## src/rtl/hazard_unit_mc_pkg.sv

```systemverilog
// Shared types and constants for the rv32i hazard unit with multi-cycle execute support.
package hazard_unit_mc_pkg;

    typedef enum logic [1:0] {
        FWD_RF  = 2'b00,
        FWD_WB  = 2'b01,
        FWD_MEM = 2'b10
    } fwd_sel_e;

    typedef enum logic {
        MC_IDLE,
        MC_BUSY
    } mc_state_e;

    localparam int unsigned REG_X0 = 0;

    // MEM result is younger than WB, so it wins when both match.
    function automatic fwd_sel_e fwd_sel(logic mem_hit, logic wb_hit);
        if (mem_hit) begin
            return FWD_MEM;
        end else if (wb_hit) begin
            return FWD_WB;
        end
        return FWD_RF;
    endfunction

endpackage

```

## src/rtl/hazard_unit_mc_if.sv

```systemverilog
// Pipeline-to-hazard-unit bundle: register indices and control in, stall/flush/forward out.
interface hazard_unit_mc_if
    import hazard_unit_mc_pkg::*;
#(
    parameter int unsigned REG_WIDTH = 5,
    parameter int unsigned CNT_WIDTH = 32
);
    logic [REG_WIDTH-1:0] Rs1D, Rs2D, Rs1E, Rs2E, RdE, RdM, RdW;
    logic                 RegWriteM, RegWriteW, LoadE, PCSrcE, McStartE, perf_clr;
    logic                 stallF, stallD, stallE, flushD, flushE, flushM;
    fwd_sel_e             ForwardAE, ForwardBE;
    logic                 mc_busy, mc_done;
    logic [CNT_WIDTH-1:0] stall_cycles, flush_events;

    modport master (
        output Rs1D, Rs2D, Rs1E, Rs2E, RdE, RdM, RdW,
        output RegWriteM, RegWriteW, LoadE, PCSrcE, McStartE, perf_clr,
        input  stallF, stallD, stallE, flushD, flushE, flushM,
        input  ForwardAE, ForwardBE, mc_busy, mc_done, stall_cycles, flush_events
    );

    modport slave (
        input  Rs1D, Rs2D, Rs1E, Rs2E, RdE, RdM, RdW,
        input  RegWriteM, RegWriteW, LoadE, PCSrcE, McStartE, perf_clr,
        output stallF, stallD, stallE, flushD, flushE, flushM,
        output ForwardAE, ForwardBE, mc_busy, mc_done, stall_cycles, flush_events
    );
endinterface

```

## src/rtl/hazard_unit_mc_ctrl.sv

```systemverilog
// Multi-cycle execute controller: holds the EX instruction for MC_LATENCY cycles in total.
module hazard_mc_ctrl
    import hazard_unit_mc_pkg::*;
#(
    parameter int unsigned MC_LATENCY = 4
) (
    input  logic clk,
    input  logic rst_n,
    input  logic mc_start,
    output logic mc_stall,
    output logic mc_done
);
    localparam logic [7:0] CntInit = 8'(MC_LATENCY - 2);

    mc_state_e  state;
    logic [7:0] cnt;

    always_ff @(posedge clk or negedge rst_n) begin
        if (!rst_n) begin
            state <= MC_IDLE;
            cnt   <= '0;
        end else begin
            case (state)
                MC_IDLE: begin
                    if (mc_start) begin
                        state <= MC_BUSY;
                        cnt   <= CntInit;
                    end
                end
                MC_BUSY: begin
                    if (cnt == 8'd0) begin
                        state <= MC_IDLE;
                    end else begin
                        cnt <= cnt - 8'd1;
                    end
                end
                default: state <= MC_IDLE;
            endcase
        end
    end

    // The first stall cycle is the cycle the op enters EX, so the stall cannot be registered.
    assign mc_stall = (state == MC_IDLE) ? mc_start : (cnt != 8'd0);
    assign mc_done  = (state == MC_BUSY) && (cnt == 8'd0);

endmodule

```

## src/rtl/hazard_unit_mc.sv

```systemverilog
// rv32i hazard unit: forwarding, load-use stall, branch flush, multi-cycle hold, perf counters.
module hazard_unit_mc
    import hazard_unit_mc_pkg::*;
#(
    parameter int unsigned REG_WIDTH  = 5,
    parameter int unsigned MC_LATENCY = 4,
    parameter int unsigned CNT_WIDTH  = 32
) (
    input  logic             clk,
    input  logic             rst_n,
    hazard_unit_mc_if.slave  hz
);
    localparam logic [REG_WIDTH-1:0] RegZero = REG_WIDTH'(REG_X0);

    logic           mc_stall, mc_done_raw, lw_stall;
    logic           hit_m_a, hit_w_a, hit_m_b, hit_w_b;
    logic           ev_stall, ev_flush;
    fwd_sel_e       fwd_a, fwd_b;
    logic [CNT_WIDTH-1:0] stall_cnt, flush_cnt;

    hazard_mc_ctrl #(
        .MC_LATENCY(MC_LATENCY)
    ) u_mc_ctrl (
        .clk      (clk),
        .rst_n    (rst_n),
        .mc_start (hz.McStartE),
        .mc_stall (mc_stall),
        .mc_done  (mc_done_raw)
    );

    always_comb begin
        hit_m_a  = hz.RegWriteM && (hz.RdM != RegZero) && (hz.RdM == hz.Rs1E);
        hit_w_a  = hz.RegWriteW && (hz.RdW != RegZero) && (hz.RdW == hz.Rs1E);
        hit_m_b  = hz.RegWriteM && (hz.RdM != RegZero) && (hz.RdM == hz.Rs2E);
        hit_w_b  = hz.RegWriteW && (hz.RdW != RegZero) && (hz.RdW == hz.Rs2E);
        fwd_a    = fwd_sel(hit_m_a, hit_w_a);
        fwd_b    = fwd_sel(hit_m_b, hit_w_b);
        lw_stall = hz.LoadE && (hz.RdE != RegZero) &&
                   ((hz.RdE == hz.Rs1D) || (hz.RdE == hz.Rs2D));
    end

    // Outputs are forced quiet while reset is held, independent of the clock.
    assign ev_stall     = rst_n & (lw_stall | mc_stall);
    assign ev_flush     = rst_n & hz.PCSrcE & ~mc_stall;
    assign hz.stallF    = ev_stall;
    assign hz.stallD    = ev_stall;
    assign hz.stallE    = rst_n & mc_stall;
    assign hz.flushM    = rst_n & mc_stall;
    assign hz.flushD    = ev_flush;
    assign hz.flushE    = rst_n & (lw_stall | hz.PCSrcE) & ~mc_stall;
    assign hz.mc_busy   = rst_n & mc_stall;
    assign hz.mc_done   = rst_n & mc_done_raw;
    assign hz.ForwardAE = rst_n ? fwd_a : FWD_RF;
    assign hz.ForwardBE = rst_n ? fwd_b : FWD_RF;

    always_ff @(posedge clk or negedge rst_n) begin
        if (!rst_n) begin
            stall_cnt <= '0;
            flush_cnt <= '0;
        end else begin
            if (hz.perf_clr) begin
                stall_cnt <= '0;
            end else if (ev_stall && (stall_cnt != '1)) begin
                stall_cnt <= stall_cnt + CNT_WIDTH'(1);
            end
            if (hz.perf_clr) begin
                flush_cnt <= '0;
            end else if (ev_flush && (flush_cnt != '1)) begin
                flush_cnt <= flush_cnt + CNT_WIDTH'(1);
            end
        end
    end

    assign hz.stall_cycles = stall_cnt;
    assign hz.flush_events = flush_cnt;

endmodule

```

## src/flat_wrapper.sv

```systemverilog
// flat-port wrapper written by rule: the top's interface ports become plain ports
module hazard_unit_mc_flat import hazard_unit_mc_pkg::*;
#(
    parameter int unsigned REG_WIDTH  = 5,
    parameter int unsigned MC_LATENCY = 4,
    parameter int unsigned CNT_WIDTH  = 32
)
  (clk, rst_n, hz_Rs1D, hz_Rs2D, hz_Rs1E, hz_Rs2E, hz_RdE, hz_RdM, hz_RdW, hz_RegWriteM, hz_RegWriteW, hz_LoadE, hz_PCSrcE, hz_McStartE, hz_perf_clr, hz_stallF, hz_stallD, hz_stallE, hz_flushD, hz_flushE, hz_flushM, hz_ForwardAE, hz_ForwardBE, hz_mc_busy, hz_mc_done, hz_stall_cycles, hz_flush_events);
  hazard_unit_mc_if #(.REG_WIDTH(REG_WIDTH), .CNT_WIDTH(CNT_WIDTH)) hz_i ();
  input  logic clk;
  input  logic rst_n;
  input wire logic [$bits(hz_i.Rs1D)-1:0] hz_Rs1D;
  input wire logic [$bits(hz_i.Rs2D)-1:0] hz_Rs2D;
  input wire logic [$bits(hz_i.Rs1E)-1:0] hz_Rs1E;
  input wire logic [$bits(hz_i.Rs2E)-1:0] hz_Rs2E;
  input wire logic [$bits(hz_i.RdE)-1:0] hz_RdE;
  input wire logic [$bits(hz_i.RdM)-1:0] hz_RdM;
  input wire logic [$bits(hz_i.RdW)-1:0] hz_RdW;
  input wire logic [$bits(hz_i.RegWriteM)-1:0] hz_RegWriteM;
  input wire logic [$bits(hz_i.RegWriteW)-1:0] hz_RegWriteW;
  input wire logic [$bits(hz_i.LoadE)-1:0] hz_LoadE;
  input wire logic [$bits(hz_i.PCSrcE)-1:0] hz_PCSrcE;
  input wire logic [$bits(hz_i.McStartE)-1:0] hz_McStartE;
  input wire logic [$bits(hz_i.perf_clr)-1:0] hz_perf_clr;
  output wire logic [$bits(hz_i.stallF)-1:0] hz_stallF;
  output wire logic [$bits(hz_i.stallD)-1:0] hz_stallD;
  output wire logic [$bits(hz_i.stallE)-1:0] hz_stallE;
  output wire logic [$bits(hz_i.flushD)-1:0] hz_flushD;
  output wire logic [$bits(hz_i.flushE)-1:0] hz_flushE;
  output wire logic [$bits(hz_i.flushM)-1:0] hz_flushM;
  output wire logic [$bits(hz_i.ForwardAE)-1:0] hz_ForwardAE;
  output wire logic [$bits(hz_i.ForwardBE)-1:0] hz_ForwardBE;
  output wire logic [$bits(hz_i.mc_busy)-1:0] hz_mc_busy;
  output wire logic [$bits(hz_i.mc_done)-1:0] hz_mc_done;
  output wire logic [$bits(hz_i.stall_cycles)-1:0] hz_stall_cycles;
  output wire logic [$bits(hz_i.flush_events)-1:0] hz_flush_events;
  assign hz_i.Rs1D = hz_Rs1D;
  assign hz_i.Rs2D = hz_Rs2D;
  assign hz_i.Rs1E = hz_Rs1E;
  assign hz_i.Rs2E = hz_Rs2E;
  assign hz_i.RdE = hz_RdE;
  assign hz_i.RdM = hz_RdM;
  assign hz_i.RdW = hz_RdW;
  assign hz_i.RegWriteM = hz_RegWriteM;
  assign hz_i.RegWriteW = hz_RegWriteW;
  assign hz_i.LoadE = hz_LoadE;
  assign hz_i.PCSrcE = hz_PCSrcE;
  assign hz_i.McStartE = hz_McStartE;
  assign hz_i.perf_clr = hz_perf_clr;
  assign hz_stallF = hz_i.stallF;
  assign hz_stallD = hz_i.stallD;
  assign hz_stallE = hz_i.stallE;
  assign hz_flushD = hz_i.flushD;
  assign hz_flushE = hz_i.flushE;
  assign hz_flushM = hz_i.flushM;
  assign hz_ForwardAE = hz_i.ForwardAE;
  assign hz_ForwardBE = hz_i.ForwardBE;
  assign hz_mc_busy = hz_i.mc_busy;
  assign hz_mc_done = hz_i.mc_done;
  assign hz_stall_cycles = hz_i.stall_cycles;
  assign hz_flush_events = hz_i.flush_events;
  hazard_unit_mc #(.REG_WIDTH(REG_WIDTH), .MC_LATENCY(MC_LATENCY), .CNT_WIDTH(CNT_WIDTH)) u_core (.clk(clk), .rst_n(rst_n), .hz(hz_i));
endmodule
```

## config.mk

```make
export PLATFORM = ihp-sg13g2
export DESIGN_NAME = hazard_unit_mc_flat
export DESIGN_NICKNAME = d
export VERILOG_FILES = /design/src/rtl/hazard_unit_mc_pkg.sv /design/src/rtl/hazard_unit_mc_if.sv /design/src/rtl/hazard_unit_mc_ctrl.sv /design/src/rtl/hazard_unit_mc.sv /design/src/flat_wrapper.sv
export SDC_FILE = /design/constraint.sdc
export NUM_CORES = 1
export LEC_CHECK = 0
export ABC_AREA = 1
export ABC_CLOCK_PERIOD_IN_PS = 2740
export BUFFER_PORTS_ARGS = -buffer_cell sg13g2_buf_1
export CAP_MARGIN = 5
export CORE_ASPECT_RATIO = 1.4
export CORE_UTILIZATION = 40
export CTS_CLUSTER_SIZE = 6
export DETAILED_ROUTE_END_ITERATION = 8
export SYNTH_ARGS = -nofsm -noshare
export SYNTH_HDL_FRONTEND = slang
export SYNTH_HIERARCHICAL = 1
export SYNTH_SLANG_ARGS = --single-unit
```

## constraint.sdc

```tcl
create_clock -name clk -period 2.74 [get_ports clk]
set_input_delay 0.411 -clock clk [delete_from_list [all_inputs] [get_ports clk]]
set_output_delay 0.411 -clock clk [all_outputs]
set_load 0.02 [all_outputs]
```

==> results of run 1 <==
kinds of logic (layout without fill, tap and decap cells):
logic type | Yosys count | count (layout) | share of synthesized area, %
simple gates | 387 | 387 | 39.12
buf+inv | 111 | 324 | 8.925
flops | 73 | 73 | 41.88
xor+xnor | 43 | 43 | 7.310
compound gates | 26 | 26 | 2.762
critical path, stage by stage, from the launching register on:
cell and delay (ns):
dfrbpq_2 0.20, nand2_2 0.08, nor3_2 0.11, nand4_1 0.18, nor3_2 0.17, nand4_1 0.14, buf_2 0.11, nor3_2 0.10
nand4_1 0.16, nor3_2 0.16, nand4_1 0.19, nor3_2 0.14, nand4_1 0.17, nor3_2 0.13, nand4_1 0.16, buf_4 0.15
buf_8 0.09, a21oi_1 0.08, and2_1 0.10
per-stage QoR:
stage / worst slack, ns / instance area [um2] / util, % / total power [W]
6_report: 0.01476 / 11010 / 52.66 / 0.003305
5_1_grt: -0.1751 / 11010 / 52.66 / 0.003422
4_1_cts: 0.008282 / 10470 / 50.10 / 0.003291
3_5_place_dp: 0.02999 / 9627 / 46.06 / 0.001982
3_3_place_gp: 0.1808 / 9627 / 46.06 / 0.001969
2_1_floorplan: 0.002538 / 8544 / - / 0.001866
routing by layer:
| metal | share of wire, % | vias up |
|---|---|---|
| Metal5 | 0 | - |
| Metal4 | 5.0 | 0 |
| Metal3 | 42 | 201 |
| Metal2 | 53 | 2253 |
| Metal1 | - | 2558 |
synth_stat cells:
cell and n:
nand2_1 138, inv_1 80, dfrbpq_1 73, nand3_1 69
nor2_1 58, nor3_1 38, nand4_1 35, xnor2_1 26
a21oi_1 21, xor2_1 17, buf_1 14, nor3_2 12
nor2b_1 11, buf_2 9, and2_1 7, nand2_2 7
nor4_1 6, buf_4 5, o21ai_1 5, buf_8 3
nand2b_1 2, nand3b_1 2, nor2_2 2
flip-flops by register name (all words and copies together), names as in the netlist:
signal                  cells
u_core/hz.flush_events     32
u_core/hz.stall_cycles     32
u_core/u_mc_ctrl/cnt        8
u_core/u_mc_ctrl/state      1
power groups by stage:
stage | sequential (W) | combinational [W] | clock, W
CTS | 0.00159 | 0.000383 | 0.00132
detailed placement | 0.00160 | 0.000380 | 0
finish | 0.00159 | 0.000417 | 0.00130
global route | 0.00159 | 0.000467 | 0.00136
global placement | 0.00160 | 0.000372 | 0
floorplan | 0.00160 | 0.000267 | 0
layout make-up:
class	count	area [um2]
Clock buffer	25	807.4
Clock inverter	7	38.10
Fill cell	1193	9894
Inverter	80	442.7
Multi-Input combinational cell	456	4338
Sequential cell	73	3589
Timing Repair Buffer	212	1793
final timing paths:
path | from | end | slack (ns) | cells past startpoint
worst max-delay path | u_core/hz.stall_cycles[0] | u_core/hz.stall_cycles[21] | 0.01 | 18
worst min-delay path | u_core/u_mc_ctrl/cnt[7] | u_core/u_mc_ctrl/cnt[7] | 0.27 | 2
worst max register to register | u_core/hz.stall_cycles[0] | u_core/hz.stall_cycles[21] | 0.01 | 18
worst min register to register | u_core/u_mc_ctrl/cnt[7] | u_core/u_mc_ctrl/cnt[7] | 0.27 | 2
max in group asynchronous | rst_n | u_core/hz.flush_events[12] | 1.23 | 6
min in group asynchronous | rst_n | u_core/u_mc_ctrl/state | 0.48 | 2
timing repair:
item | in CTS | in global routing
setup buffers | 0 | 22
gates resized for setup | 0 | 81
endpoints found under the setup margin | 0 | 61
==> results.sh, run 1 <==
export IMPL_status="finished with violations"
export IMPL_violations="fanout limit"
export IMPL_period_share_pct=99.46
export IMPL_final_common_cell="buf_1"
export IMPL_p_sw_w=0.0006724
export IMPL_gp_congestion=0.6089
export IMPL_hold_ws_ns=0.2696
export IMPL_start_util_pct=40.85
export IMPL_busiest_layer="Metal2"
export IMPL_clock_skew_ns=0.004703
export IMPL_layout_cells_non_filler=853
export IMPL_track_usage_pct=7.878
export IMPL_synth_cells=640
export IMPL_use_metal4_pct=0.01410
export IMPL_grt_pass1_wl_um=29990
export IMPL_final_nets=883
export IMPL_dp_hpwl_um=15250
export IMPL_wl_metal2_um=10470
export IMPL_groute_layer_metal2_usage_pct=21.42
export IMPL_antenna_left=0
export IMPL_metal3_length_um=8151
export IMPL_n_antenna_cell=0
export IMPL_fp_dieW_um=158.5
export IMPL_crit_type="flip-flop to flip-flop"
export IMPL_synth_cell_types=23
export IMPL_power_switching_share_pct=20.35
export IMPL_cellPowerDensity_mw_per_mm2=300.2
export IMPL_grt_overflow_total=0
export IMPL_hold_buffers=0
export IMPL_drive_gt1_share_pct=12.54
export IMPL_p_comb_share_pct=12.6
export IMPL_min_path_type="flip-flop to flip-flop"
export IMPL_rows=45
export IMPL_yosys_area_top_type_share_pct=41.88
export IMPL_post_synth_cell_area_avg_um2=13.34
export IMPL_p_leak_nw=681.7
export IMPL_drv_fanout=1
export IMPL_yosys_register_bits=73
export IMPL_required_ns=2.92
export IMPL_die_height_um=207.9
export IMPL_cp_max_fo=8
export IMPL_port_buffer_count=118
export IMPL_ios=119
export IMPL_path_clk_slew_ns=0.03
export IMPL_tightestPinTransition_ns=0.3532
export IMPL_cts_tree="done"
export IMPL_tap_cells=0
export IMPL_wl_per_cell_um=22.97
export IMPL_dr_wl_metal4_um=976
export IMPL_clk_insertion_delay_late_ns=0.30
export IMPL_cts_max_path_buffers=2
export IMPL_dp_cells=800
export IMPL_sequentialPowerShare_pct=48.0
export IMPL_ys_warnings_count=5
export IMPL_vias=5012
export IMPL_final_setup_viol_count=0
export IMPL_relSlewSlack_pct=85.91
export IMPL_grt_max_degree=17
export IMPL_yosys_area_top_type="dfrbpq_1"
export IMPL_syn_area_mm2=0.008539
export IMPL_max_freq_mhz=366.9
export IMPL_cts_sinks=73
export IMPL_end_kind="flip-flop"
export IMPL_peakVddDrop_mv=6.502
export IMPL_via_per_inst=5.876
export IMPL_cap_violations=0
export IMPL_syn_to_final_growth_pct=28.92
export IMPL_fin_tns_setup_ns=0
export IMPL_ctsHtreeMaxLevel=4
export IMPL_antenna_found_initial=0
export IMPL_wirelength_um=19590
export IMPL_grtUsagemetal3_pct=11.46
export IMPL_drc_errors=0
export IMPL_rsz0062_at_grt="yes"
export IMPL_drt_iter0_drc=268
export IMPL_syn_nets=683
export IMPL_synthTopCellsByArea="dfrbpq_1, nand2_1, nand3_1"
export IMPL_coreArea_mm2=0.02090
export IMPL_period_minus_slack_ns=2.725
export IMPL_dr_pass1_iters=5
export IMPL_die_area_mm2=0.03294
export IMPL_cts_buffers=17
export IMPL_power_internal_w=0.002632
export IMPL_seq_area_frac_synth_pct=41.88
export IMPL_finalHoldViolations=0
export IMPL_cp_start_kind="flip-flop"
export IMPL_layout_common_cells="buf_1, nand2_1, inv_1"
export IMPL_crit_arrival_ns=2.90
export IMPL_clockPowerShare_pct=39.3
export IMPL_cts_root_buffer="buf_8"
export IMPL_grt_pass1_vias=4660
export IMPL_drv_slew=0
Note: power is estimated with default switching activity, not from simulation.
==> inputs of run 2 (changes only) <==
Settings changed: CORE_UTILIZATION 40 to 50, PLACE_DENSITY set to 0.78.
==> run 2 against run 1 <==
Cell count grew 2.5%. Clock power is essentially flat. Largest cell class unchanged. First-iteration DRC count up 29%. Clock skew about the same. Clock-buffer cell count unchanged. Sequential power barely moved. Largest power group unchanged. Fmax shrank 3.4%. The flow finishes with violations (fanout limit, setup timing). Register-to-register slack lost 0.096 ns. Critical path depth rose by 7. Setup slack lost 0.096 ns. Critical endpoint unchanged.
==> results.sh, run 2 (synthesized netlist as in run 1, its figures left out) <==
export IMPL_cts_sinks=73
export IMPL_tap_cells=0
export IMPL_violations="fanout limit, setup timing"
export IMPL_hold_start="u_core/u_mc_ctrl/cnt[7]"
export IMPL_grt_overflow_total=0
export IMPL_port_buffer_count=118
export IMPL_clock_skew_ns=0.005121
export IMPL_cp_max_fo=5
export IMPL_drive_gt1_share_pct=14.53
export IMPL_cap_violations=0
export IMPL_layout_cells_non_filler=874
export IMPL_hold_buffers=0
export IMPL_worstRegToRegCells=25
export IMPL_ctsHtreeMaxLevel=4
export IMPL_clk_insertion_delay_late_ns=0.30
export IMPL_tightestPinTransition_ns=0.4074
export IMPL_required_ns=2.92
export IMPL_finalHoldViolations=0
export IMPL_crit_type="flip-flop to flip-flop"
export IMPL_drc_errors=0
export IMPL_min_path_cells=2
export IMPL_drt_iter0_drc=345
export IMPL_period_minus_slack_ns=2.821
export IMPL_antenna_left=0
export IMPL_wl_metal2_um=10730
export IMPL_coreArea_mm2=0.01662
export IMPL_worstReg2RegStart="u_core/hz.stall_cycles[0]"
export IMPL_syn_to_final_growth_pct=32.30
export IMPL_cts_tree="done"
export IMPL_n_antenna_cell=0
export IMPL_rsz0062_at_grt="yes"
export IMPL_wl_per_cell_um=22.79
export IMPL_cp_top_family="simple AND/OR/NAND/NOR gates"
export IMPL_max_stage_delay_ns=0.20
export IMPL_vias=5119
export IMPL_path_buf_inv=12
export IMPL_grt_pass1_wl_um=30430
export IMPL_peakVddDrop_mv=8.397
export IMPL_dp_hpwl_um=14980
export IMPL_start_util_pct=51.38
export IMPL_final_common_cell="buf_1"
export IMPL_ios=119
export IMPL_via_per_inst=5.857
export IMPL_drv_fanout=1
export IMPL_crit_cells=25
export IMPL_dpl_cell_area_mm2=0.009633
export IMPL_dr_pass1_iters=5
export IMPL_cellPowerDensity_mw_per_mm2=294.9
export IMPL_antenna_found_initial=0
export IMPL_finalInstanceArea_mm2=0.01130
export IMPL_worstHoldEndpoint="u_core/u_mc_ctrl/cnt[7]"
export IMPL_drv_slew=0
export IMPL_crit_slowest_cell="dfrbpq_2"
export IMPL_r2r_end="u_core/hz.stall_cycles[21]"
export IMPL_max_freq_mhz=354.5
export IMPL_layout_common_cells="buf_1, nand2_1, inv_1"
export IMPL_path_common_cell="buf_1"
export IMPL_relSlewSlack_pct=83.75
export IMPL_final_nets=904
export IMPL_crit_arrival_ns=3.00
export IMPL_cts_buffers=17
export IMPL_reg2reg_slack_ns=-0.08
export IMPL_final_setup_viol_count=21
export IMPL_die_height_um=189.6
export IMPL_die_area_mm2=0.02758
export IMPL_dp_cells=797
export IMPL_p_leak_nw=411.8
export IMPL_end_kind="flip-flop"
export IMPL_metal3_length_um=8052
export IMPL_track_usage_pct=9.517
export IMPL_highest_layer="Metal4"
export IMPL_hold_ws_ns=0.2679
export IMPL_cts_root_buffer="buf_8"
export IMPL_dr_wl_metal4_um=1139
export IMPL_rows=40
export IMPL_grt_max_degree=17
export IMPL_layout_setup_ws_ns=-0.08127
export IMPL_wirelength_um=19920
export IMPL_path_clk_slew_ns=0.03
export IMPL_status="finished with violations"
export IMPL_gp_congestion=0.6269
export IMPL_fp_dieW_um=145.4
export IMPL_period_share_pct=103.0
export IMPL_min_path_type="flip-flop to flip-flop"
export IMPL_grt_pass1_vias=4704
export IMPL_cp_start_kind="flip-flop"
export IMPL_cts_max_path_buffers=2
==> run 2: cell count changes in the layout (fill, tap and decap cells not counted), moves of 2 or more <==
cell / before / now
buf_1: 197 / 213
nand2_1: 103 / 88
nand2_2: 42 / 57
buf_2: 8 / 14
buf_16: 17 / 20
buf_4: 3 / 1
buf_8: 12 / 10
==> run 2: per-layer routing <==
| layer | vias to the layer above | track usage (%) |
|---|---|---|
| Metal5 | - | 0 |
| Metal4 | 0 | 0.3858 |
| Metal3 | 202 | 13.46 |
| Metal2 | 2321 | 25.87 |
| Metal1 | 2596 | - |
==> run 2: worst reg2reg max path, stage delays in order (launching register included) <==
cell and delay [ns]:
dfrbpq_2 0.20, nand2_2 0.06, nor3_2 0.11, nand4_1 0.11, buf_2 0.11, nor3_2 0.16
nand4_1 0.20, nor3_2 0.14, nand4_1 0.20, nor3_2 0.15, buf_1 0.11, buf_1 0.07
buf_1 0.07, buf_1 0.08, buf_1 0.07, buf_1 0.06, buf_1 0.06, buf_1 0.07
buf_1 0.08, buf_1 0.10, and2_1 0.10, inv_1 0.04, nor3_1 0.13, nand2_2 0.08
nand2b_1 0.06, and2_1 0.09
==> run 2: layout make-up <==
cell class / count / area, um2
Clock buffer: 25 / 807.4
Clock inverter: 7 / 38.10
Fill cell: 793 / 5323
Inverter: 80 / 442.7
Multi-Input combinational cell: 456 / 4398
Sequential cell: 73 / 3587
Timing Repair Buffer: 233 / 2023
==> run 2: worst max path at each step <==
| stage | start | end | slack, ns |
|---|---|---|---|
| 4_1_cts | u_core/hz.stall_cycles[0] | u_core/hz.stall_cycles[21] | 0.01 |
| 2_1_floorplan | u_core/hz.stall_cycles[3] | u_core/hz.stall_cycles[25] | 0.003 |
| 3_3_place_gp | u_core/hz.stall_cycles[0] | u_core/hz.stall_cycles[16] | 0.12 |
| 3_5_place_dp | u_core/hz.stall_cycles[0] | u_core/hz.stall_cycles[21] | -0.04 |
| 5_1_grt | u_core/hz.stall_cycles[0] | u_core/hz.stall_cycles[21] | -0.29 |
| 6_report | u_core/hz.stall_cycles[0] | u_core/hz.stall_cycles[21] | -0.08 |
==> run 2: stage by stage <==
step | setup slack (ns) | utilization (%) | total power, W | TNS, ns
after floorplan | 0.002538 | - | 0.001866 | 0
after global placement | 0.1236 | 57.96 | 0.001966 | 0
after detailed placement | -0.03734 | 57.96 | 0.001983 | -0.1179
after CTS | 0.01251 | 63.15 | 0.003291 | 0
after global routing | -0.2865 | 67.97 | 0.003448 | -8.297
final | -0.08127 | 67.97 | 0.003331 | -0.7003
==> run 2: report_power, final <==
part	switching, W	internal [W]
clock network	0.000388	0.000913
registers	0.0000384	0.00155
logic	0.000254	0.000189
total	0.000680	0.00265
==> run 2: what timing repair did <==
item / in CTS / in global routing
gates cloned: 0 / 0
pin swaps: 2 / 25
setup endpoints to repair: 26 / 64
setup buffers: 2 / 44
gates resized for setup: 1 / 93
==> inputs of run 3 (changes only) <==
Settings changed: ABC_CLOCK_PERIOD_IN_PS 2740 to 3400, CORE_UTILIZATION 50 to 60, PLACE_DENSITY 0.78 to 0.88.
Clock period 2.74 ns to 3.4 ns, I/O delays scaled along.
==> run 3 against run 2 <==
Sequential power decreased by 19%. Largest power group unchanged. Flip-flop and latch count unchanged. Clock power decreased by 54%. Clock skew decreased by 0.0022 ns. Clock-buffer cell count decreased by 8. Fmax decreased by 12%. The flow finishes with violations (fanout limit). Critical path type unchanged. Critical path depth decreased by 6. Critical endpoint is now u_core/hz.flush_events[8]. Hold slack improved by 0.022 ns. Setup slack improved by 0.27 ns. First-iteration DRC count increased by 22%. Cell count decreased by 6.9%. Die area decreased by 13%.
==> results.sh, run 3 (synthesized netlist as in run 1, its figures left out) <==
export IMPL_status="finished with violations"
export IMPL_violations="fanout limit"
export IMPL_min_path_type="flip-flop to flip-flop"
export IMPL_sequentialPowerShare_pct=58.7
export IMPL_worstPathCellList="nand2_2, nor3_2, nand4_1, nor3_2, nand4_1, nor3_2, nand4_1, buf_2, nor3_2, nand4_1, nor3_2, nand4_1, nor3_2, nand4_1, nand2_2, inv_1, buf_1, nand2_1, nand2_1"
export IMPL_dp_cells=779
export IMPL_p_total_w=0.002178
export IMPL_cp_top_family="simple AND/OR/NAND/NOR gates"
export IMPL_tightestPinTransition_ns=0.4079
export IMPL_vias=4905
export IMPL_wl_metal2_um=9314
export IMPL_drc_errors=0
export IMPL_place_ws_ns=0.1984
export IMPL_antenna_left=0
export IMPL_cts_sinks=73
export IMPL_layout_common_cells="buf_1, nand2_1, inv_1"
export IMPL_p_sw_w=0.0004604
export IMPL_drt_iter0_drc=422
export IMPL_die_area_mm2=0.02392
export IMPL_ios=119
export IMPL_coreArea_mm2=0.01365
export IMPL_cts_tree="done"
export IMPL_layout_cells_non_filler=814
export IMPL_p_leak_nw=280.7
export IMPL_start_util_pct=62.55
export IMPL_finalHoldViolations=0
export IMPL_fp_dieW_um=135.8
export IMPL_cellPowerDensity_mw_per_mm2=218.6
export IMPL_required_ns=3.62
export IMPL_max_stage_delay_ns=0.25
export IMPL_drive_gt1_share_pct=5.283
export IMPL_drv_slew=0
export IMPL_peakVddDrop_mv=2.294
export IMPL_max_freq_mhz=311.8
export IMPL_grt_overflow_total=0
export IMPL_die_height_um=176.2
export IMPL_clockPowerShare_pct=27.3
export IMPL_layout_setup_ws_ns=0.1929
export IMPL_port_buffer_count=118
export IMPL_crit_type="flip-flop to flip-flop"
export IMPL_period_minus_slack_ns=3.207
export IMPL_crit_slowest_cell="nand4_1"
export IMPL_via_per_inst=6.026
export IMPL_syn_to_final_growth_pct=16.70
export IMPL_drv_fanout=1
export IMPL_grt_pass1_wl_um=28860
export IMPL_fin_util_pct=72.99
export IMPL_clock_skew_ns=0.002889
export IMPL_cts_max_path_buffers=2
export IMPL_cp_start_kind="flip-flop"
export IMPL_dr_wl_metal4_um=1279
export IMPL_cts_root_buffer="buf_4"
export IMPL_ctsHtreeMaxLevel=4
export IMPL_period_share_pct=94.33
export IMPL_power_switching_share_pct=21.14
export IMPL_dr_pass1_iters=5
export IMPL_grt_max_degree=17
export IMPL_grt_pass1_vias=4622
export IMPL_end_kind="flip-flop"
export IMPL_crit_arrival_ns=3.43
export IMPL_wirelength_um=18100
export IMPL_hold_ws_ns=0.2898
export IMPL_cap_violations=0
export IMPL_hold_buffers=0
export IMPL_dp_hpwl_um=14530
export IMPL_rows=36
export IMPL_clk_insertion_delay_late_ns=0.34
export IMPL_metal3_length_um=7499
export IMPL_n_antenna_cell=0
export IMPL_relSlewSlack_pct=83.73
export IMPL_antenna_found_initial=0
export IMPL_final_setup_viol_count=0
export IMPL_path_clk_slew_ns=0.03
export IMPL_final_nets=852
export IMPL_path_buf_inv=3
export IMPL_p_comb_share_pct=14.0
export IMPL_cts_buffers=17
export IMPL_tap_cells=0
export IMPL_gp_congestion=0.6190
export IMPL_wl_per_cell_um=22.24
export IMPL_final_common_cell="buf_1"
export IMPL_track_usage_pct=10.52
export IMPL_power_internal_w=0.001717
export IMPL_cp_max_fo=8
-- run 3: final cells by class --
type | instances | area [um2]
Fill cell | 631 | 3687
Sequential cell | 73 | 3576
Clock inverter | 7 | 38.10
Inverter | 80 | 435.5
Timing Repair Buffer | 181 | 1323
Clock buffer | 17 | 391.9
Multi-Input combinational cell | 456 | 4200
-- run 3: worst min-delay path, delay by kind of cell (launching register included) --
family / cells / cell delay (ns)
flops: 1 / 0.19
compound gates: 1 / 0.03
buf+inv: 1 / 0.03
-- run 3: through the flow --
step	cell area [um2]	TNS (ns)
after floorplan	8539	0
after CTS	9879	0
after detailed placement	9449	0
after global placement	9449	0
after global routing	9965	-0.4679
final	9965	0
-- run 3: power by group through the flow --
stage	sequential (W)	clock [W]	combinational, W
floorplan	0.00129	0	0.000215
global placement	0.00129	0	0.000285
detailed placement	0.00129	0	0.000301
CTS	0.00128	0.000606	0.000303
global route	0.00128	0.000638	0.000338
finish	0.00128	0.000595	0.000305
-- run 3: layer usage --
metal / up-vias / part of all wire [%] / track usage [%]
Metal1: 2479 / - / -
Metal2: 2183 / 51 / 27.86
Metal3: 241 / 41 / 14.78
Metal4: 2 / 7.1 / 0.8138
Metal5: - / 0.055 / 0
-- run 3: final timing paths --
kind / from / endpoint / slack [ns] / depth (start not counted)
max reg2reg: u_core/hz.flush_events[0] / u_core/hz.flush_events[8] / 0.19 / 19
min: u_core/u_mc_ctrl/cnt[7] / u_core/u_mc_ctrl/cnt[7] / 0.29 / 2
min reg2reg: u_core/u_mc_ctrl/cnt[7] / u_core/u_mc_ctrl/cnt[7] / 0.29 / 2
max: u_core/hz.flush_events[0] / u_core/hz.flush_events[8] / 0.19 / 19
min in group asynchronous: rst_n / u_core/hz.stall_cycles[13] / 0.59 / 2
max in group asynchronous: rst_n / u_core/hz.stall_cycles[4] / 1.78 / 6
-- run 3: repair_timing --
action | 4_1_cts | 5_1_grt
gates resized for setup | 0 | 1
setup buffers | 0 | 11
endpoints found under the setup margin | 0 | 30
